Note: the PDK is modified. The flow below ran on ASAP7 with modified .lib files, in which the cells' delays, pin capacitances and power were randomly rescaled. The results are therefore not those of the original ASAP7. The other PDK files (.lef, .gds, wire RC) are unchanged.

File: src/rtl/lane_reorder_ctrl.sv
// ---------------------------------------------------------------------------
// lane_reorder_ctrl
//
// Receive-side lane reorder controller. Waits until every physical lane has
// alignment-marker lock, then walks the per-lane logical IDs (one physical
// lane per cycle) to build a logical->physical selector table. The table is
// checked for duplicate, out-of-range and missing IDs and, if clean, is loaded
// into the swap mux with a one-cycle done pulse. Any loss of lock restarts
// the whole sequence.
//
// Optional feature: define LANE_REORDER_CTRL_TIMEOUT_EN to enable a
// partial-lock timeout counter that pulses o_timeout every TIMEOUT_CYCLES
// cycles while some, but not all, lanes are locked. Without the macro
// o_timeout is tied low.
//
// Ports:
//   i_clock         single clock
//   i_reset_n       synchronous, active-low reset
//   i_enable        block enable; low freezes FSM, counters and outputs
//   i_am_lock       per-physical-lane AM lock, bit N_LANES-1 is phy lane 0
//   i_phy_ids       logical ID seen on each phy lane, phy 0 in the MSBs
//   o_lane_ids      selector table, logical 0 in the MSBs, each field a phy
//                   lane index
//   o_reorder_done  one-cycle pulse when o_lane_ids is updated
//   o_reorder_ok    table valid and all lanes locked
//   o_dup_error     sticky until next build: duplicate / out-of-range ID
//   o_missing_error sticky until next build: a logical ID was never seen
//   o_timeout       partial-lock timeout pulse (optional feature)
// ---------------------------------------------------------------------------
module lane_reorder_ctrl #(
  parameter int NB_DATA        = 66,
  parameter int N_LANES        = 20,
  parameter int NB_ID          = $clog2(N_LANES),
  parameter int NB_ID_BUS      = NB_ID * N_LANES,
  parameter int TIMEOUT_CYCLES = 16384
) (
  input  logic                 i_clock,
  input  logic                 i_reset_n,
  input  logic                 i_enable,
  input  logic [N_LANES-1:0]   i_am_lock,
  input  logic [NB_ID_BUS-1:0] i_phy_ids,
  output logic [NB_ID_BUS-1:0] o_lane_ids,
  output logic                 o_reorder_done,
  output logic                 o_reorder_ok,
  output logic                 o_dup_error,
  output logic                 o_missing_error,
  output logic                 o_timeout
);

  // Reject configurations that cannot work at elaboration time.
  if (NB_DATA < 1 || TIMEOUT_CYCLES < 2 || NB_ID_BUS != NB_ID * N_LANES ||
      (1 << NB_ID) < N_LANES) begin : g_bad_cfg
    $error("lane_reorder_ctrl: inconsistent parameter set");
  end

  typedef enum logic [2:0] {
    WAIT_LOCK,
    BUILD,
    CHECK,
    DONE,
    LOCKED,
    ERROR
  } state_t;

  localparam logic [NB_ID-1:0] LAST_PTR = NB_ID'(N_LANES - 1);

  state_t               state_reg;
  logic [NB_ID-1:0]     phy_ptr_reg;
  logic [NB_ID-1:0]     scratch_reg [N_LANES];
  logic [N_LANES-1:0]   seen_reg;
  logic                 dup_reg;          // internal sticky flags, published in ERROR
  logic                 missing_reg;
  logic [NB_ID_BUS-1:0] lane_ids_reg;
  logic                 done_reg;
  logic                 ok_reg;
  logic                 dup_out_reg;
  logic                 missing_out_reg;

  logic [NB_ID-1:0]     phy_id [N_LANES];
  logic [NB_ID_BUS-1:0] scratch_packed;
  logic [NB_ID-1:0]     cur_id;
  logic                 all_locked;
  logic                 id_in_range;
  logic                 build_wr;

  // Unpack the ID bus (phy 0 in MSBs) and pack the scratch table
  // (logical 0 in MSBs) for the final copy.
  genvar gi;
  generate
    for (gi = 0; gi < N_LANES; gi++) begin : g_lane
      assign phy_id[gi] = i_phy_ids[(N_LANES-1-gi)*NB_ID +: NB_ID];
      assign scratch_packed[(N_LANES-1-gi)*NB_ID +: NB_ID] = scratch_reg[gi];
    end
  endgenerate

  assign all_locked  = &i_am_lock;
  assign cur_id      = phy_id[phy_ptr_reg];
  assign id_in_range = (32'(cur_id) < 32'(N_LANES));
  // A BUILD step claims a scratch slot only for a fresh, in-range ID.
  assign build_wr    = (state_reg == BUILD) && all_locked && id_in_range &&
                       !seen_reg[cur_id];

  // Scratch table: cleared while waiting for lock, one slot written per
  // BUILD cycle.
  always_ff @(posedge i_clock) begin
    if (!i_reset_n) begin
      for (int i = 0; i < N_LANES; i++) scratch_reg[i] <= '0;
    end else if (i_enable) begin
      for (int i = 0; i < N_LANES; i++) begin
        if (state_reg == WAIT_LOCK) begin
          scratch_reg[i] <= '0;
        end else if (build_wr && cur_id == NB_ID'(i)) begin
          scratch_reg[i] <= phy_ptr_reg;
        end
      end
    end
  end

  always_ff @(posedge i_clock) begin
    if (!i_reset_n) begin
      state_reg       <= WAIT_LOCK;
      phy_ptr_reg     <= '0;
      seen_reg        <= '0;
      dup_reg         <= 1'b0;
      missing_reg     <= 1'b0;
      lane_ids_reg    <= '0;
      done_reg        <= 1'b0;
      ok_reg          <= 1'b0;
      dup_out_reg     <= 1'b0;
      missing_out_reg <= 1'b0;
    end else if (i_enable) begin
      done_reg <= 1'b0;
      case (state_reg)
        WAIT_LOCK: begin
          ok_reg      <= 1'b0;
          phy_ptr_reg <= '0;
          seen_reg    <= '0;
          if (all_locked) begin
            // Error flags survive the lock loss and clear only here, as the
            // next build starts.
            dup_reg         <= 1'b0;
            missing_reg     <= 1'b0;
            dup_out_reg     <= 1'b0;
            missing_out_reg <= 1'b0;
            state_reg       <= BUILD;
          end
        end

        BUILD: begin
          if (!all_locked) begin
            state_reg <= WAIT_LOCK;
          end else begin
            if (build_wr) begin
              seen_reg[cur_id] <= 1'b1;
            end else begin
              dup_reg <= 1'b1;
            end
            if (phy_ptr_reg == LAST_PTR) begin
              state_reg <= CHECK;
            end else begin
              phy_ptr_reg <= phy_ptr_reg + NB_ID'(1);
            end
          end
        end

        CHECK: begin
          if (!all_locked) begin
            state_reg <= WAIT_LOCK;
          end else if (dup_reg) begin
            state_reg <= ERROR;
          end else if (!(&seen_reg)) begin
            missing_reg <= 1'b1;
            state_reg   <= ERROR;
          end else begin
            state_reg <= DONE;
          end
        end

        DONE: begin
          // Lock loss wins over the load: no pulse, table untouched.
          if (!all_locked) begin
            state_reg <= WAIT_LOCK;
          end else begin
            lane_ids_reg <= scratch_packed;
            done_reg     <= 1'b1;
            ok_reg       <= 1'b1;
            state_reg    <= LOCKED;
          end
        end

        LOCKED: begin
          if (!all_locked) begin
            ok_reg    <= 1'b0;
            state_reg <= WAIT_LOCK;
          end
        end

        ERROR: begin
          dup_out_reg     <= dup_reg;
          missing_out_reg <= missing_reg;
          if (!all_locked) begin
            state_reg <= WAIT_LOCK;
          end
        end

        default: begin
          state_reg <= WAIT_LOCK;
        end
      endcase
    end
  end

  assign o_lane_ids      = lane_ids_reg;
  assign o_reorder_done  = done_reg;
  assign o_reorder_ok    = ok_reg;
  assign o_dup_error     = dup_out_reg;
  assign o_missing_error = missing_out_reg;

`ifdef LANE_REORDER_CTRL_TIMEOUT_EN
  localparam int NB_TO = $clog2(TIMEOUT_CYCLES);

  logic [NB_TO-1:0] to_cnt_reg;
  logic             timeout_reg;
  logic             partial_lock;

  assign partial_lock = (|i_am_lock) && !all_locked;

  always_ff @(posedge i_clock) begin
    if (!i_reset_n) begin
      to_cnt_reg  <= '0;
      timeout_reg <= 1'b0;
    end else if (i_enable) begin
      timeout_reg <= 1'b0;
      if (state_reg == WAIT_LOCK && partial_lock) begin
        if (to_cnt_reg == NB_TO'(TIMEOUT_CYCLES - 1)) begin
          to_cnt_reg  <= '0;
          timeout_reg <= 1'b1;
        end else begin
          to_cnt_reg <= to_cnt_reg + NB_TO'(1);
        end
      end else begin
        to_cnt_reg <= '0;
      end
    end
  end

  assign o_timeout = timeout_reg;
`else
  assign o_timeout = 1'b0;
`endif

endmodule

File: config.mk
export PLATFORM = asap7
export DESIGN_NAME = lane_reorder_ctrl
export DESIGN_NICKNAME = d
export VERILOG_FILES = /design/src/rtl/lane_reorder_ctrl.sv
export SDC_FILE = /design/constraint.sdc
export NUM_CORES = 1
export LEC_CHECK = 0
export ABC_CLOCK_PERIOD_IN_PS = 976
export BUFFER_PORTS_ARGS = -buffer_cell BUFx2_ASAP7_75t_R
export CORE_MARGIN = 1
export CORE_UTILIZATION = 35
export CORNER = TC
export CTS_CLUSTER_SIZE = 30
export DETAILED_ROUTE_END_ITERATION = 6
export PLACE_DENSITY_LB_ADDON = 0.2
export SYNTH_ARGS = -nofsm -noshare
export SYNTH_HDL_FRONTEND = slang
export SYNTH_SLANG_ARGS = --single-unit
export TC_NLDM_LIB_FILES = /design/modified/asap7sc7p5t_AO_RVT_TT_nldm_211120.lib /design/modified/asap7sc7p5t_INVBUF_RVT_TT_nldm_220122.lib /design/modified/asap7sc7p5t_OA_RVT_TT_nldm_211120.lib /design/modified/asap7sc7p5t_SIMPLE_RVT_TT_nldm_211120.lib /design/modified/asap7sc7p5t_SEQ_RVT_TT_nldm_220123.lib
File: constraint.sdc
# times in ps, capacitances in fF
create_clock -name i_clock -period 976 [get_ports i_clock]
set_input_delay 244 -clock i_clock [delete_from_list [all_inputs] [get_ports i_clock]]
set_output_delay 244 -clock i_clock [all_outputs]
set_load 2 [all_outputs]
File: asap7_excerpts/config.mk
# Excerpt of asap7/config.mk
# The design's config.mk overrides what is set with ?=.
export DONT_USE_CELLS          = *x1p*_ASAP7* *xp*_ASAP7*
export DONT_USE_CELLS          += SDF* ICG*
export IO_PLACER_H             ?= M4
export IO_PLACER_V             ?= M5
export MIN_ROUTING_LAYER       ?= M2
export MIN_CLK_ROUTING_LAYER   ?= M4
export MAX_ROUTING_LAYER       ?= M7
File: asap7_excerpts/tech.lef
# Excerpt of asap7/lef/asap7_tech_1x_201209.lef
LAYER M2
  TYPE ROUTING ;
  DIRECTION HORIZONTAL ;
  WIDTH 0.018 ;
  PITCH 0.045 0.036 ;
END M2
LAYER M3
  TYPE ROUTING ;
  DIRECTION VERTICAL ;
  PITCH 0.036 ;
  WIDTH 0.018 ;
END M3
LAYER M4
  TYPE ROUTING ;
  DIRECTION HORIZONTAL ;
  PITCH 0.048 ;
  WIDTH 0.024 ;
END M4
LAYER M5
  TYPE ROUTING ;
  DIRECTION VERTICAL ;
  PITCH 0.048 ;
  WIDTH 0.024 ;
END M5
LAYER M6
  TYPE ROUTING ;
  DIRECTION HORIZONTAL ;
  PITCH 0.064 ;
  WIDTH 0.032 ;
END M6
LAYER M7
  TYPE ROUTING ;
  DIRECTION VERTICAL ;
  PITCH 0.064 ;
  WIDTH 0.032 ;
  TYPE ROUTING ;
  DIRECTION VERTICAL ;
END M7
# Excerpt of asap7/lef/asap7sc7p5t_28_R_1x_220121a.lef
SITE asap7sc7p5t
  CLASS CORE ;
  SIZE 0.054 BY 0.270 ;
END asap7sc7p5t
File: asap7_excerpts/setRC.tcl
# Excerpt of asap7/setRC.tcl
# Resistance in kohm and capacitance in fF, per um of wire. Final timing uses extracted values instead.
set_layer_rc -layer M2 -resistance 4.62311E-02 -capacitance 1.84542E-01
set_layer_rc -layer M3 -resistance 3.63251E-02 -capacitance 1.53955E-01
set_layer_rc -layer M4 -resistance 2.03083E-02 -capacitance 1.89434E-01
set_layer_rc -layer M5 -resistance 1.93005E-02 -capacitance 1.71593E-01
set_layer_rc -layer M6 -resistance 1.18619E-02 -capacitance 1.76146E-01
set_layer_rc -layer M7 -resistance 1.25311E-02 -capacitance 1.47030E-01
set_wire_rc -signal -resistance 3.23151E-02 -capacitance 1.73323E-01
set_wire_rc -clock -resistance 5.13971E-02 -capacitance 1.44549E-01
File: asap7_excerpts/modified/cells.lib
/* modified .lib (not the original values) */
/* Excerpt of the modified library that the flow read. Cells: for some kinds of gate, the type with
   the most instances after synthesis. It also covers part of the worst setup path after synthesis.
   Delay tables are given for some arcs of that path, cut to the rows and columns near its slews and
   loads. Where several tables fit an arc's edges, the slowest sets its delay; tables that set no
   delay on this path are left out. The other tables are samples, cut to their first index points.
   Units and nominal conditions, the same in each file, are given once. Everything else is left out.
   */
/* /design/modified/asap7sc7p5t_AO_RVT_TT_nldm_211120.lib (modified) */
library (asap7sc7p5t_AO_RVT_TT_nldm_211120) {
  delay_model : table_lookup;
  capacitive_load_unit (1,ff);
  leakage_power_unit : "1pW";
  time_unit : "1ps";
  voltage_unit : "1V";
  input_threshold_pct_fall : 50;
  input_threshold_pct_rise : 50;
  nom_voltage : 0.7;
  output_threshold_pct_fall : 50;
  output_threshold_pct_rise : 50;
  slew_lower_threshold_pct_fall : 10;
  slew_lower_threshold_pct_rise : 10;
  slew_upper_threshold_pct_fall : 90;
  slew_upper_threshold_pct_rise : 90;
  lu_table_template (delay_template_7x7_x1) {
    variable_1 : input_net_transition;
    variable_2 : total_output_net_capacitance;
  }
  cell (AO21x1_ASAP7_75t_R) {
    area : 0.08748;
    leakage_power () {
      value : 180.786;
    }
    pin (Y) {
      direction : output;
      function : "(A1 * A2) + (B)";
      max_capacitance : 46.08;
    }
    pin (A1) {
      direction : input;
      capacitance : 0.489302;
      rise_capacitance : 0.489302;
      fall_capacitance : 0.481782;
    }
    pin (A2) {
      direction : input;
      capacitance : 0.501618;
      rise_capacitance : 0.501618;
      fall_capacitance : 0.501257;
    }
    pin (B) {
      direction : input;
      capacitance : 0.502249;
      rise_capacitance : 0.496769;
      fall_capacitance : 0.502249;
    }
  }
  cell (AO22x1_ASAP7_75t_R) {
    area : 0.13122;
    pin (Y) {
      direction : output;
      function : "(A1 * A2) + (B1 * B2)";
      max_capacitance : 46.08;
      timing () {
        related_pin : "A2";
        timing_sense : positive_unate;
        timing_type : combinational;
        when : "(A1 * !B1 * B2)";
        cell_fall (delay_template_7x7_x1) {
          index_1 ("5, 10, 20, 40");
          index_2 ("0.72, 1.44");
          values ( \
            "34.9779, 39.6473", \
            "36.826, 41.507", \
            "40.4135, 45.087", \
            "47.0303, 51.7454" \
          );
        }
      }
    }
    pin (A1) {
      direction : input;
      capacitance : 0.328492;
      rise_capacitance : 0.328492;
      fall_capacitance : 0.328008;
    }
    pin (A2) {
      direction : input;
      capacitance : 0.359547;
      rise_capacitance : 0.355748;
      fall_capacitance : 0.359547;
    }
    pin (B1) {
      direction : input;
      capacitance : 0.3493;
      rise_capacitance : 0.3493;
      fall_capacitance : 0.344598;
    }
    pin (B2) {
      direction : input;
      capacitance : 0.372629;
      rise_capacitance : 0.372629;
      fall_capacitance : 0.37245;
    }
  }
}
/* /design/modified/asap7sc7p5t_INVBUF_RVT_TT_nldm_220122.lib (modified) */
library (asap7sc7p5t_INVBUF_RVT_TT_nldm_211120) {
  lu_table_template (delay_template_7x7_x1) {
    variable_1 : input_net_transition;
    variable_2 : total_output_net_capacitance;
  }
  cell (BUFx2_ASAP7_75t_R) {
    area : 0.0729;
    leakage_power () {
      value : 160.983;
    }
    pin (Y) {
      direction : output;
      function : "A";
      max_capacitance : 92.16;
    }
    pin (A) {
      direction : input;
      capacitance : 0.411395;
      rise_capacitance : 0.411395;
      fall_capacitance : 0.411357;
    }
  }
  cell (BUFx6f_ASAP7_75t_R) {
    area : 0.1458;
    pin (Y) {
      direction : output;
      function : "A";
      max_capacitance : 184.32;
      timing () {
        related_pin : "A";
        timing_sense : positive_unate;
        timing_type : combinational;
        cell_fall (delay_template_7x7_x1) {
          index_1 ("20, 40");
          index_2 ("2.88, 5.76, 11.52");
          values ( \
            "25.7251, 28.4095, 32.9685", \
            "33.0012, 35.8188, 40.5362" \
          );
        }
      }
    }
    pin (A) {
      direction : input;
      capacitance : 0.92621;
      rise_capacitance : 0.925301;
      fall_capacitance : 0.92621;
    }
  }
  cell (INVx1_ASAP7_75t_R) {
    area : 0.04374;
    leakage_power () {
      value : 79.2961;
    }
    pin (Y) {
      direction : output;
      function : "!A";
      max_capacitance : 46.08;
      timing () {
        related_pin : "A";
        timing_sense : negative_unate;
        timing_type : combinational;
        cell_rise (delay_template_7x7_x1) {
          index_1 ("5, 10, 20");
          index_2 ("0.72, 1.44, 2.88");
          values ( \
            "8.9793, 12.7936, 20.2481", \
            "11.3092, 15.1007, 22.5068", \
            "15.0712, 19.8492, 27.514" \
          );
        }
      }
    }
    pin (A) {
      direction : input;
      capacitance : 0.638526;
      rise_capacitance : 0.638526;
      fall_capacitance : 0.638236;
    }
  }
}
/* /design/modified/asap7sc7p5t_OA_RVT_TT_nldm_211120.lib (modified) */
library (asap7sc7p5t_OA_RVT_TT_nldm_211120) {
  lu_table_template (delay_template_7x7_x1) {
    variable_1 : input_net_transition;
    variable_2 : total_output_net_capacitance;
  }
  power_lut_template (power_template_7x7_x1) {
    variable_1 : input_transition_time;
    variable_2 : total_output_net_capacitance;
  }
  cell (OA211x2_ASAP7_75t_R) {
    area : 0.11664;
    leakage_power () {
      value : 133.095;
    }
    pin (Y) {
      direction : output;
      function : "(A1 * B * C) + (A2 * B * C)";
      max_capacitance : 92.16;
      internal_power () {
        related_pin : "C";
        when : "(!A1 * A2 * B)";
        rise_power (power_template_7x7_x1) {
          index_1 ("5, 10, 20");
          index_2 ("1.44, 2.88");
          values ( \
            "0.144136, 0.148871", \
            "0.142627, 0.147468", \
            "0.141551, 0.146021" \
          );
        }
      }
    }
    pin (A1) {
      direction : input;
      capacitance : 0.502735;
      rise_capacitance : 0.497617;
      fall_capacitance : 0.502735;
    }
    pin (A2) {
      direction : input;
      capacitance : 0.532415;
      rise_capacitance : 0.532151;
      fall_capacitance : 0.532415;
    }
    pin (B) {
      direction : input;
      capacitance : 0.405626;
      rise_capacitance : 0.405626;
      fall_capacitance : 0.399175;
    }
    pin (C) {
      direction : input;
      capacitance : 0.416588;
      rise_capacitance : 0.416588;
      fall_capacitance : 0.407732;
    }
  }
  cell (OA21x2_ASAP7_75t_R) {
    area : 0.10206;
    pin (Y) {
      direction : output;
      function : "(A1 * B) + (A2 * B)";
      max_capacitance : 92.16;
      timing () {
        related_pin : "B";
        timing_sense : positive_unate;
        timing_type : combinational;
        when : "(A1 * !A2)";
        cell_fall (delay_template_7x7_x1) {
          index_1 ("20, 40");
          index_2 ("1.44, 2.88");
          values ( \
            "36.5843, 41.4795", \
            "46.567, 51.6484" \
          );
        }
      }
    }
    pin (A1) {
      direction : input;
      capacitance : 0.571325;
      rise_capacitance : 0.563559;
      fall_capacitance : 0.571325;
    }
    pin (A2) {
      direction : input;
      capacitance : 0.602438;
      rise_capacitance : 0.601442;
      fall_capacitance : 0.602438;
    }
    pin (B) {
      direction : input;
      capacitance : 0.589834;
      rise_capacitance : 0.589834;
      fall_capacitance : 0.582064;
    }
  }
}
/* /design/modified/asap7sc7p5t_SIMPLE_RVT_TT_nldm_211120.lib (modified) */
library (asap7sc7p5t_SIMPLE_RVT_TT_nldm_211120) {
  lu_table_template (delay_template_7x7_x1) {
    variable_1 : input_net_transition;
    variable_2 : total_output_net_capacitance;
  }
  power_lut_template (power_template_7x7_x1) {
    variable_1 : input_transition_time;
    variable_2 : total_output_net_capacitance;
  }
  cell (AND2x2_ASAP7_75t_R) {
    area : 0.08748;
    pin (Y) {
      direction : output;
      function : "(A * B)";
      max_capacitance : 92.16;
      timing () {
        related_pin : "B";
        timing_sense : positive_unate;
        timing_type : combinational;
        cell_fall (delay_template_7x7_x1) {
          index_1 ("10, 20");
          index_2 ("1.44, 2.88, 5.76");
          values ( \
            "27.5282, 31.6666, 38.709", \
            "32.4154, 36.527, 43.5888" \
          );
        }
      }
    }
    pin (A) {
      direction : input;
      capacitance : 0.420494;
      rise_capacitance : 0.420494;
      fall_capacitance : 0.40899;
    }
    pin (B) {
      direction : input;
      capacitance : 0.4579;
      rise_capacitance : 0.457642;
      fall_capacitance : 0.4579;
    }
  }
  cell (AND3x1_ASAP7_75t_R) {
    area : 0.08748;
    leakage_power () {
      value : 171.292;
    }
    pin (Y) {
      direction : output;
      function : "(A * B * C)";
      max_capacitance : 46.08;
    }
    pin (A) {
      direction : input;
      capacitance : 0.513087;
      rise_capacitance : 0.512519;
      fall_capacitance : 0.513087;
    }
    pin (B) {
      direction : input;
      capacitance : 0.481123;
      rise_capacitance : 0.481123;
      fall_capacitance : 0.470758;
    }
    pin (C) {
      direction : input;
      capacitance : 0.480492;
      rise_capacitance : 0.480492;
      fall_capacitance : 0.469171;
    }
  }
  cell (NAND2x1_ASAP7_75t_R) {
    area : 0.08748;
    leakage_power () {
      value : 102.184;
    }
    pin (Y) {
      direction : output;
      function : "(!A) + (!B)";
      max_capacitance : 46.08;
      timing () {
        related_pin : "B";
        timing_sense : negative_unate;
        timing_type : combinational;
        cell_fall (delay_template_7x7_x1) {
          index_1 ("5, 10");
          index_2 ("0.72, 1.44");
          values ( \
            "8.15287, 10.8247", \
            "10.1797, 12.8431" \
          );
        }
      }
      internal_power () {
        related_pin : "B";
        rise_power (power_template_7x7_x1) {
          index_1 ("5, 10, 20");
          index_2 ("0.72, 1.44");
          values ( \
            "0.205529, 0.213704", \
            "0.197443, 0.203849", \
            "0.189444, 0.194318" \
          );
        }
      }
    }
    pin (A) {
      direction : input;
      capacitance : 0.841656;
      rise_capacitance : 0.841656;
      fall_capacitance : 0.810875;
    }
    pin (B) {
      direction : input;
      capacitance : 0.841781;
      rise_capacitance : 0.840517;
      fall_capacitance : 0.841781;
    }
  }
  cell (NOR2x1_ASAP7_75t_R) {
    area : 0.08748;
    leakage_power () {
      value : 104.22;
    }
    pin (Y) {
      direction : output;
      function : "(!A * !B)";
      max_capacitance : 46.08;
      timing () {
        related_pin : "A";
        timing_sense : negative_unate;
        timing_type : combinational;
        cell_rise (delay_template_7x7_x1) {
          index_1 ("5, 10");
          index_2 ("0.72, 1.44");
          values ( \
            "18.1375, 23.6204", \
            "21.0759, 26.6021" \
          );
        }
      }
    }
    pin (A) {
      direction : input;
      capacitance : 0.851156;
      rise_capacitance : 0.819182;
      fall_capacitance : 0.851156;
    }
    pin (B) {
      direction : input;
      capacitance : 0.864603;
      rise_capacitance : 0.864603;
      fall_capacitance : 0.862503;
    }
  }
  cell (OR3x1_ASAP7_75t_R) {
    area : 0.08748;
    leakage_power () {
      value : 119.532;
    }
    pin (Y) {
      direction : output;
      function : "(A) + (B) + (C)";
      max_capacitance : 46.08;
      timing () {
        related_pin : "C";
        timing_sense : positive_unate;
        timing_type : combinational;
        cell_fall (delay_template_7x7_x1) {
          index_1 ("5, 10, 20, 40, 80");
          index_2 ("0.72, 1.44, 2.88");
          values ( \
            "41.6613, 46.9882, 55.8412", \
            "43.3203, 48.6795, 57.5453", \
            "46.4321, 51.7839, 60.6131", \
            "51.9271, 57.3316, 66.2219", \
            "59.7952, 65.4293, 74.6283" \
          );
        }
      }
    }
    pin (A) {
      direction : input;
      capacitance : 0.437717;
      rise_capacitance : 0.437717;
      fall_capacitance : 0.436165;
    }
    pin (B) {
      direction : input;
      capacitance : 0.409266;
      rise_capacitance : 0.40089;
      fall_capacitance : 0.409266;
    }
    pin (C) {
      direction : input;
      capacitance : 0.409478;
      rise_capacitance : 0.40032;
      fall_capacitance : 0.409478;
    }
  }
  cell (TIELOx1_ASAP7_75t_R) {
    area : 0.04374;
    leakage_power () {
      value : 1.6887;
    }
    pin (L) {
      direction : output;
      function : "0";
    }
  }
  cell (XNOR2x2_ASAP7_75t_R) {
    area : 0.16038;
    leakage_power () {
      value : 212.883;
    }
    pin (Y) {
      direction : output;
      function : "(A * B) + (!A * !B)";
      max_capacitance : 92.16;
      timing () {
        related_pin : "A";
        timing_sense : positive_unate;
        timing_type : combinational;
        when : "B";
        cell_rise (delay_template_7x7_x1) {
          index_1 ("5, 10, 20");
          index_2 ("1.44, 2.88, 5.76");
          values ( \
            "41.7835, 48.8351, 60.9448", \
            "43.9865, 51.0372, 63.1493", \
            "48.2761, 55.3034, 67.3705" \
          );
        }
      }
    }
    pin (A) {
      direction : input;
      capacitance : 0.87539;
      rise_capacitance : 0.871554;
      fall_capacitance : 0.87539;
    }
    pin (B) {
      direction : input;
      capacitance : 0.846313;
      rise_capacitance : 0.846313;
      fall_capacitance : 0.752193;
    }
  }
}
/* /design/modified/asap7sc7p5t_SEQ_RVT_TT_nldm_220123.lib (modified) */
library (asap7sc7p5t_SEQ_RVT_TT_nldm_220123) {
  lu_table_template (delay_template_7x7) {
    variable_1 : input_net_transition;
    variable_2 : total_output_net_capacitance;
  }
  power_lut_template (passive_power_template_7x1) {
    variable_1 : input_transition_time;
  }
  cell (DFFHQNx1_ASAP7_75t_R) {
    area : 0.2916;
    leakage_power () {
      value : 360.687;
    }
    pin (QN) {
      direction : output;
      function : "IQN";
      max_capacitance : 46.08;
      timing () {
        related_pin : "CLK";
        timing_sense : non_unate;
        timing_type : rising_edge;
        cell_rise (delay_template_7x7) {
          index_1 ("5, 10");
          index_2 ("0.72, 1.44");
          values ( \
            "67.0464, 74.0147", \
            "69.5142, 76.4903" \
          );
        }
      }
    }
    pin (CLK) {
      direction : input;
      capacitance : 0.450999;
      rise_capacitance : 0.450744;
      fall_capacitance : 0.450999;
      internal_power () {
        when : "(!D * !QN)";
        fall_power (passive_power_template_7x1) {
          index_1 ("5, 10, 20");
          values ( \
            "0.52793, 0.524773, 0.519346" \
          );
        }
      }
    }
    pin (D) {
      direction : input;
      capacitance : 0.530881;
      rise_capacitance : 0.530881;
      fall_capacitance : 0.527921;
    }
    ff (IQN,IQNN) {
      clocked_on : "CLK";
      next_state : "!D";
    }
  }
}
Results with the modified .lib:
* Yosys cells after proc, flatten, opt, wreduce, memory -nomap -nowiden
Memory sizes are Yosys's and may differ from the RTL's. A register that Yosys moved wholly into a read port is not among the register bits.
Cells that the tools add are included.
Widths: inputs -> output; s select.
** Storage, ports and cells
- Output and inout bits :: 105
- Register bits :: 34
- Memories kept :: 1
- Word-level logic and storage cells :: 338
- Bits in writable memories :: 100
** Memories
- scratch_reg :: words 20, bits a word 5, rd ports 20, clocked after Yosys merged registers in 20, write ports 20, RTL line 69 : logic [NB_ID-1:0] scratch_reg [N_LANES];
** Operators by class
- $add $sub $neg :: 1
- Bitwise logic cells :: 42
- Magnitude comparators :: 4
- Equality and inequality tests :: 37
- Reduce and logical (&&, ||, !) cells :: 62
- Muxes and demuxes :: 182
** Operators with widths (count)
- $mux 5 :: 44
- $mux 1 :: 117
- $eq 5x4->1 const B :: 8
- $mux 20 :: 2
- $or 1x1->1 :: 40
- $pmux 20 s2 :: 1
- $reduce_and 20->1 :: 2
- $bmux 5 s5 :: 1
- $eq 5x5->1 const B :: 5
- $logic_and 1x1->1 :: 24
- $mux 3 :: 8
- $ne 2x2->1 const B :: 11
- $reduce_and 22->1 :: 1
- $logic_not 1->1 :: 21
- $eq 5x3->1 const B :: 4
- $or 20x20->20 :: 1
- $reduce_and 4->1 :: 4
- $pmux 3 s5 :: 1
- $eq 5x2->1 const B :: 2
- $pmux 5 s2 :: 1
- $pmux 1 s2 :: 4
- $eq 3x2->1 const B :: 2
- $eq 3x3->1 const B :: 2
- $ge 6x6->1 const B :: 1
- other kinds (19) :: 21

* Depth between registers and ports, before layout
- Depth in word-level cells :: 15
- Gate-level depth with buffers :: 15

* Worst setup path before layout
Ideal clock, no wire load.
- Path kind :: input port to flip-flop
- Start :: in i_phy_ids[13]
- End :: reg seen_reg[10]
- Data required time :: 953.1 ps
- Path slack :: 161.6 ps
- Setup time :: 22.9 ps
- Stages :: 13
- Data arrival time :: 791.5 ps
- Cells stage by stage :: NAND2x1 > OA211x2 > OR3x1 > OA21x2 > OA211x2 > BUFx6f > AND2x2 > AO22x1 > OR4x2 > AO21x1 > OR3x1 > BUFx6f > OAI22x1
** On the way
- Word-level cells in the longest chain between the ends :: 11
- Elaborated cells between the ends (all ways) :: 20
- Classes of those cells :: order compare (3); eq/ne (1); mux (10); bitwise (1); reduce/logical (5)
** Ends and longest elaborated chain
- from (decl) :: RTL line 41 : input logic [NB_ID_BUS-1:0] i_phy_ids,
- $bmux 5 s5 (*) :: RTL line 97 : assign cur_id = phy_id[phy_ptr_reg];
- $mux 5 (not written as such) (*) (2 in a row) :: RTL line 97
- $lt 5x6->1 (not written as such) / $ge 5x1->1 (equally long branches) :: RTL line 154 : seen_reg[cur_id] <= 1'b1;
- $logic_and 1x1->1 (not written as such) :: RTL line 154
- $mux 1 (not written as such) :: RTL line 154
- $demux 1 s5 :: RTL line 154
- $or 20x20->20 (no source line)
- $mux 20 :: RTL line 153 : if (build_wr) begin
- $mux 20 :: RTL line 150 : if (!all_locked) begin
- $pmux 20 s2 :: RTL line 133 : case (state_reg)
- to (signal assigned) :: RTL line 123 : seen_reg <= '0;
- to (signal assigned) :: RTL line 137 : seen_reg <= '0;
- to (signal, indexed assignment) :: RTL line 154
- to (decl) :: RTL line 70 : logic [N_LANES-1:0] seen_reg;
Every way passes the cells marked *; elsewhere a longest branch is shown, timed or not. The select of a mux whose other input is x is not followed.
A chain may end at the register's enable or synchronous reset.

* Worst setup path after layout
- Start :: reg phy_ptr_reg[0]
- End :: reg seen_reg[11]
** On the way
- Word-level cells in the longest chain between the ends :: 12
- Elaborated cells between the ends (all ways) :: 21
- Classes of those cells :: order compare (3); eq/ne (1); mux (10); bitwise (2); reduce/logical (5)
** Ends and longest elaborated chain
- from (decl) :: RTL line 68 : logic [NB_ID-1:0] phy_ptr_reg;
- from (signal assigned) :: RTL line 161 : phy_ptr_reg <= phy_ptr_reg + NB_ID'(1);
- $not 5->6 (not written as such) (*) :: RTL line 97
- $bmux 5 s5 (*) :: RTL line 97
- $mux 5 (not written as such) (*) (2 in a row) :: RTL line 97
- $lt 5x6->1 (not written as such) / $ge 5x1->1 (equally long branches) :: RTL line 154
- $logic_and 1x1->1 (not written as such) :: RTL line 154
- $mux 1 (not written as such) :: RTL line 154
- $demux 1 s5 :: RTL line 154
- $or 20x20->20 (no source line)
- $mux 20 :: RTL line 153
- $mux 20 :: RTL line 150
- $pmux 20 s2 :: RTL line 133
Marks and branches as above.

* Use of the excerpt's cells after synthesis
** Cells by type
- DFFHQNx1 :: count 234, area of all instances 68.234 um^2
- INVx1 :: count 183, area of all instances 8.004 um^2
- NAND2x1 :: count 172, area of all instances 15.047 um^2
- OA211x2 :: count 136, area of all instances 15.863 um^2
- OR3x1 :: count 98, area of all instances 8.573 um^2
- BUFx2 :: count 79, area of all instances 5.759 um^2
- AND3x1 :: count 59, area of all instances 5.161 um^2
- AND2x2 :: count 48, area of all instances 4.199 um^2
- AO21x1 :: count 34, area of all instances 2.974 um^2
- OA21x2 :: count 15, area of all instances 1.531 um^2
- NOR2x1 :: count 13, area of all instances 1.137 um^2
- BUFx6f :: count 8, area of all instances 1.166 um^2
- AO22x1 :: count 4, area of all instances 0.525 um^2
- XNOR2x2 :: count 3, area of all instances 0.481 um^2
- TIELOx1 :: count 1, area of all instances 0.044 um^2
- types not in the excerpt (26) :: count 217, area of all instances 26.142 um^2
- all cells :: count 1304, area of all instances 164.841 um^2

* Slew, load and delay along the worst setup path after synthesis
Ideal clock, no wire load.
** Launch
- Path kind :: input port to flip-flop
- Arrival at the input port :: 244.0 ps
** Arcs
- NAND2x1 :: arc B -> Y, edge in and out rise -> fall, input transition 0.0 ps, load capacitance 0.40 fF, arc delay 4.9 ps, output arrival 248.9 ps
- OA211x2 :: arc B -> Y, edge in and out fall -> fall, input transition 9.5 ps, load capacitance 0.41 fF, arc delay 55.4 ps, output arrival 304.3 ps
- OR3x1 :: arc C -> Y, edge in and out fall -> fall, input transition 19.8 ps, load capacitance 1.87 fF, arc delay 54.3 ps, output arrival 358.6 ps
- OA21x2 :: arc B -> Y, edge in and out fall -> fall, input transition 29.9 ps, load capacitance 1.94 fF, arc delay 43.3 ps, output arrival 401.9 ps
- OA211x2 :: arc C -> Y, edge in and out fall -> fall, input transition 21.6 ps, load capacitance 0.93 fF, arc delay 67.6 ps, output arrival 469.6 ps
- BUFx6f :: arc A -> Y, edge in and out fall -> fall, input transition 22.7 ps, load capacitance 6.00 fF, arc delay 29.6 ps, output arrival 499.1 ps
- AND2x2 :: arc B -> Y, edge in and out fall -> fall, input transition 14.2 ps, load capacitance 1.42 fF, arc delay 29.5 ps, output arrival 528.7 ps
- AO22x1 :: arc A2 -> Y, edge in and out fall -> fall, input transition 14.5 ps, load capacitance 0.42 fF, arc delay 36.5 ps, output arrival 565.2 ps
- OR4x2 :: arc D -> Y, edge in and out fall -> fall, input transition 13.7 ps, load capacitance 3.69 fF, arc delay 80.4 ps, output arrival 645.6 ps
- AO21x1 :: arc A1 -> Y, edge in and out fall -> fall, input transition 37.9 ps, load capacitance 1.64 fF, arc delay 47.1 ps, output arrival 692.7 ps
- OR3x1 :: arc C -> Y, edge in and out fall -> fall, input transition 23.2 ps, load capacitance 0.93 fF, arc delay 48.9 ps, output arrival 741.6 ps
- BUFx6f :: arc A -> Y, edge in and out fall -> fall, input transition 20.8 ps, load capacitance 4.56 fF, arc delay 27.6 ps, output arrival 769.2 ps
- OAI22x1 :: arc B2 -> Y, edge in and out fall -> rise, input transition 12.2 ps, load capacitance 0.53 fF, arc delay 22.3 ps, output arrival 791.5 ps
** At the end point
- Data arrival time :: 791.5 ps
- Data required time :: 953.1 ps
- Path slack :: 161.6 ps

Results with the modified .lib:
==> impl_metrics.env <==
export IMPL_grt_pass1_vias=11000
export IMPL_vdd_drop_max_uv=1800
export IMPL_drc=0
export IMPL_place_congestion=0.563
export IMPL_m4WireLength_um=361
export IMPL_hold_viol=0
export IMPL_cts_inserted_buffers=18
export IMPL_m2Wirelength_um=1570
export IMPL_tritoncts="built"
export IMPL_timing_slew_headroom_pct=9.93
export IMPL_row_count=80
export IMPL_clock_tree_htree_level_count=1
export IMPL_design_portCount=228
export IMPL_cpLargestDelayFamily="simple AND/OR/NAND/NOR gates"
export IMPL_layout_drive_gt1_share_pct=35.3
export IMPL_run_status="complete, no violations"
export IMPL_syn_nets=1427
export IMPL_vias=12000
export IMPL_minimum_clock_period_after_layout_ps=897
export IMPL_post_route_cell_area_um2=188
export IMPL_fin_worst_skew_ps=8.95
export IMPL_leakage_power_figure_nw=240
export IMPL_async_flop_share_pct=0
export IMPL_timing_final_setup_violations=0
export IMPL_highest_cell_delay_on_the_worst_timing_path_ps=108
export IMPL_ctsHoldBuffers=0
export IMPL_regToRegEndpoint="seen_reg[11]$_SDFFE_PN0P_"
export IMPL_grt_pass1_wl_um=6100
export IMPL_syn_cell_area_um2=165
export IMPL_syn_avg_cell_area_um2=0.126
export IMPL_grt_remaining_overflow=0
export IMPL_placeableCoreArea_um2=468
export IMPL_path_buf_inv=1
export IMPL_cp_cell_sequence="BUFx6f, NOR2x1, OA211x2, OR4x1, NAND2x2, AOI21x1, AO22x1, OR4x2, AO21x1, OR3x1, OAI22x1"
export IMPL_timing_critical_path_fanout_max=57
export IMPL_reg_clk_slew_reported_paths_ps=16
export IMPL_fmax_mhz=1110
export IMPL_slew_viol_final=0
export IMPL_critical_path_slowest_cell="OR4x1_ASAP7_75t_R"
export IMPL_floorplan_die_area_um2=562
export IMPL_postRouteAntennaNets=0
export IMPL_die_x_um=23.7
export IMPL_leading_register_cell_type_out_of_synthesis="DFFHQNx1_ASAP7_75t_R"
export IMPL_placed_area_um2=180
export IMPL_drtPass1Iterations=4
export IMPL_gate_count_of_the_mapped_netlist=1304
export IMPL_insertion_delay_ps=101
export IMPL_detailroute_wirelength_m3_um=2020
export IMPL_grt_max_degree=76
export IMPL_pwr_dens_nw_per_um2=2670
export IMPL_area_growth_syn_to_layout_pct=13.9
export IMPL_worstReg2RegStart="phy_ptr_reg[0]$_SDFFE_PN0P_"
export IMPL_globalRouteTotalUtil_pct=8.46
export IMPL_root_buf_cell="BUFx8_ASAP7_75t_R"
export IMPL_dp_final_hpwl_um=3020
export IMPL_seq_area_frac_synth_pct=41.4
export IMPL_layout_nets=1597
export IMPL_r2r_setup_slack_ps=79
export IMPL_post_cts_resized_instances=0
export IMPL_fin_setup_tns_ps=0
export IMPL_cts_num_sinks=234
export IMPL_critical_path_startpoint="phy_ptr_reg[0]$_SDFFE_PN0P_"
export IMPL_worst_endpoint_arrival_ps=962
export IMPL_critical_path_endpoint="seen_reg[11]$_SDFFE_PN0P_"
export IMPL_max_slew_worst_pin_slew_ps=288
export IMPL_rr_worst_depth=11
export IMPL_wl_um=4050
export IMPL_crit_path_capture_type="flip-flop"
export IMPL_yosys_register_bits=234
export IMPL_die_y_um=23.7
export IMPL_vias_per_cell=7.29
export IMPL_cell_depth_of_the_worst_setup_path=11
export IMPL_layout_common_cells="DFFHQNx1_ASAP7_75t_R, BUFx2_ASAP7_75t_R, INVx1_ASAP7_75t_R"
export IMPL_library_cells_used_by_synthesis=41
export IMPL_critical_path_startpoint_type="flip-flop"
export IMPL_hp_class="reg2reg"
export IMPL_number_of_buffers_on_the_longest_clock_path=3
export IMPL_synth_warn=1
export IMPL_post_route_period_util_pct=91.9
export IMPL_antenna_diode_count=0
export IMPL_max_cap_violations=0
export IMPL_criticalPathCategory="reg2reg"
export IMPL_port_buf_inserts=226
export IMPL_unrepaired_setup_endpoints_after_global_routing="no"
export IMPL_most_common_cell_after_layout_fill_and_taps_aside="DFFHQNx1_ASAP7_75t_R"
export IMPL_cts_post_setup_buffers_inserted=0
export IMPL_dr_wl_cell_um=2.46
export IMPL_drt_initial_drc_count=320
export IMPL_floorplan_initialDensity_pct=35.2
export IMPL_required_ps=1040
worst register-to-register path, stage by stage (launching register included):
cell,delay [ps]
DFFHQNx3_ASAP7_75t_R,95
BUFx6f_ASAP7_75t_R,59
NOR2x1_ASAP7_75t_R,68
OA211x2_ASAP7_75t_R,86
OR4x1_ASAP7_75t_R,109
NAND2x2_ASAP7_75t_R,97
AOI21x1_ASAP7_75t_R,37
AO22x1_ASAP7_75t_R,51
OR4x2_ASAP7_75t_R,84
AO21x1_ASAP7_75t_R,54
OR3x1_ASAP7_75t_R,77
OAI22x1_ASAP7_75t_R,46
where the power goes:
group | total (mW) | internal [mW] | switching, mW
logic | 0.0252 | 0.0102 | 0.0149
clock network | 0.214 | 0.111 | 0.103
registers | 0.262 | 0.262 | 0.000128
through the flow:
| stage | worst slack, ps | hold WS, ps | std cells | total power, mW | util (%) |
|---|---|---|---|---|---|
| floorplan | 162 | 80.0 | 1304 | 0.287 | - |
| global placement | 54.0 | 86.0 | 1614 | 0.296 | 38.6 |
| detailed placement | 45.2 | 86.2 | 1614 | 0.296 | 38.6 |
| CTS | 91.1 | 85.1 | 1645 | 0.506 | 40.1 |
| global route | 60.2 | 89.0 | 1645 | 0.514 | 40.1 |
| finish | 78.7 | 84.7 | 1645 | 0.501 | 40.1 |
synth_stat cells (4+ instances only):
cell	n	share of area (%)
DFFHQNx1_ASAP7_75t_R	234	41
INVx1_ASAP7_75t_R	183	4.9
NAND2x1_ASAP7_75t_R	172	9.1
OA211x2_ASAP7_75t_R	136	9.6
OR3x1_ASAP7_75t_R	98	5.2
OAI21x1_ASAP7_75t_R	92	6.5
BUFx2_ASAP7_75t_R	79	3.5
AND3x1_ASAP7_75t_R	59	3.1
AND2x2_ASAP7_75t_R	48	2.5
AO21x1_ASAP7_75t_R	34	1.8
OAI22x1_ASAP7_75t_R	18	1.6
AND4x1_ASAP7_75t_R	17	1.1
OR2x2_ASAP7_75t_R	16	0.85
AOI21x1_ASAP7_75t_R	15	1.1
OA21x2_ASAP7_75t_R	15	0.93
NOR2x1_ASAP7_75t_R	13	0.69
BUFx3_ASAP7_75t_R	8	0.42
BUFx6f_ASAP7_75t_R	8	0.71
OR4x1_ASAP7_75t_R	8	0.50
AO32x1_ASAP7_75t_R	6	0.42
AO211x2_ASAP7_75t_R	5	0.71
AOI22x1_ASAP7_75t_R	5	0.44
AO22x1_ASAP7_75t_R	4	0.32
cell families (layout without fill, tap and decap cells):
family / Yosys count / in the layout / share of synthesized area [%]
XOR/XNOR: 3 / 3 / 0.292
AND/OR/NAND/NOR: 439 / 439 / 23.7
AO/OA/AOI/OAI: 342 / 342 / 24.6
flip-flops: 234 / 234 / 41.4
other: 1 / 1 / 0.0265
buffers and inverters: 285 / 466 / 9.97
layer usage:
metal	up-vias	share of wire, %	track usage (%)
M1	4747	-	-
M2	6565	39	18.6
M3	576	50	17.8
M4	108	8.9	3.03
M5	0	2.4	1.57
M6	0	0	0
M7	-	0	0
worst min path at each step:
stage                             startpoint  slack (ps)  depth (start not counted)                  endpoint
floorplan           seen_reg[4]$_SDFFE_PN0P_          80                          1  seen_reg[4]$_SDFFE_PN0P_
global placement    seen_reg[4]$_SDFFE_PN0P_          86                          1  seen_reg[4]$_SDFFE_PN0P_
detailed placement  seen_reg[4]$_SDFFE_PN0P_          86                          1  seen_reg[4]$_SDFFE_PN0P_
CTS                 seen_reg[4]$_SDFFE_PN0P_          85                          1  seen_reg[4]$_SDFFE_PN0P_
global route        seen_reg[4]$_SDFFE_PN0P_          89                          1  seen_reg[4]$_SDFFE_PN0P_
finish              seen_reg[4]$_SDFFE_PN0P_          85                          1  seen_reg[4]$_SDFFE_PN0P_
layout make-up:
type	instances	area [um2]
well taps	160	4.67
repair buffers	249	19.0
inverters	186	8.19
clock buffers	24	6.68
flip-flops and latches	234	68.3
tie cells	1	0.0437
clock inverters	7	0.758
fillers	2317	280
multi-input cells	784	80.1
(Power assumes the default switching activity.)
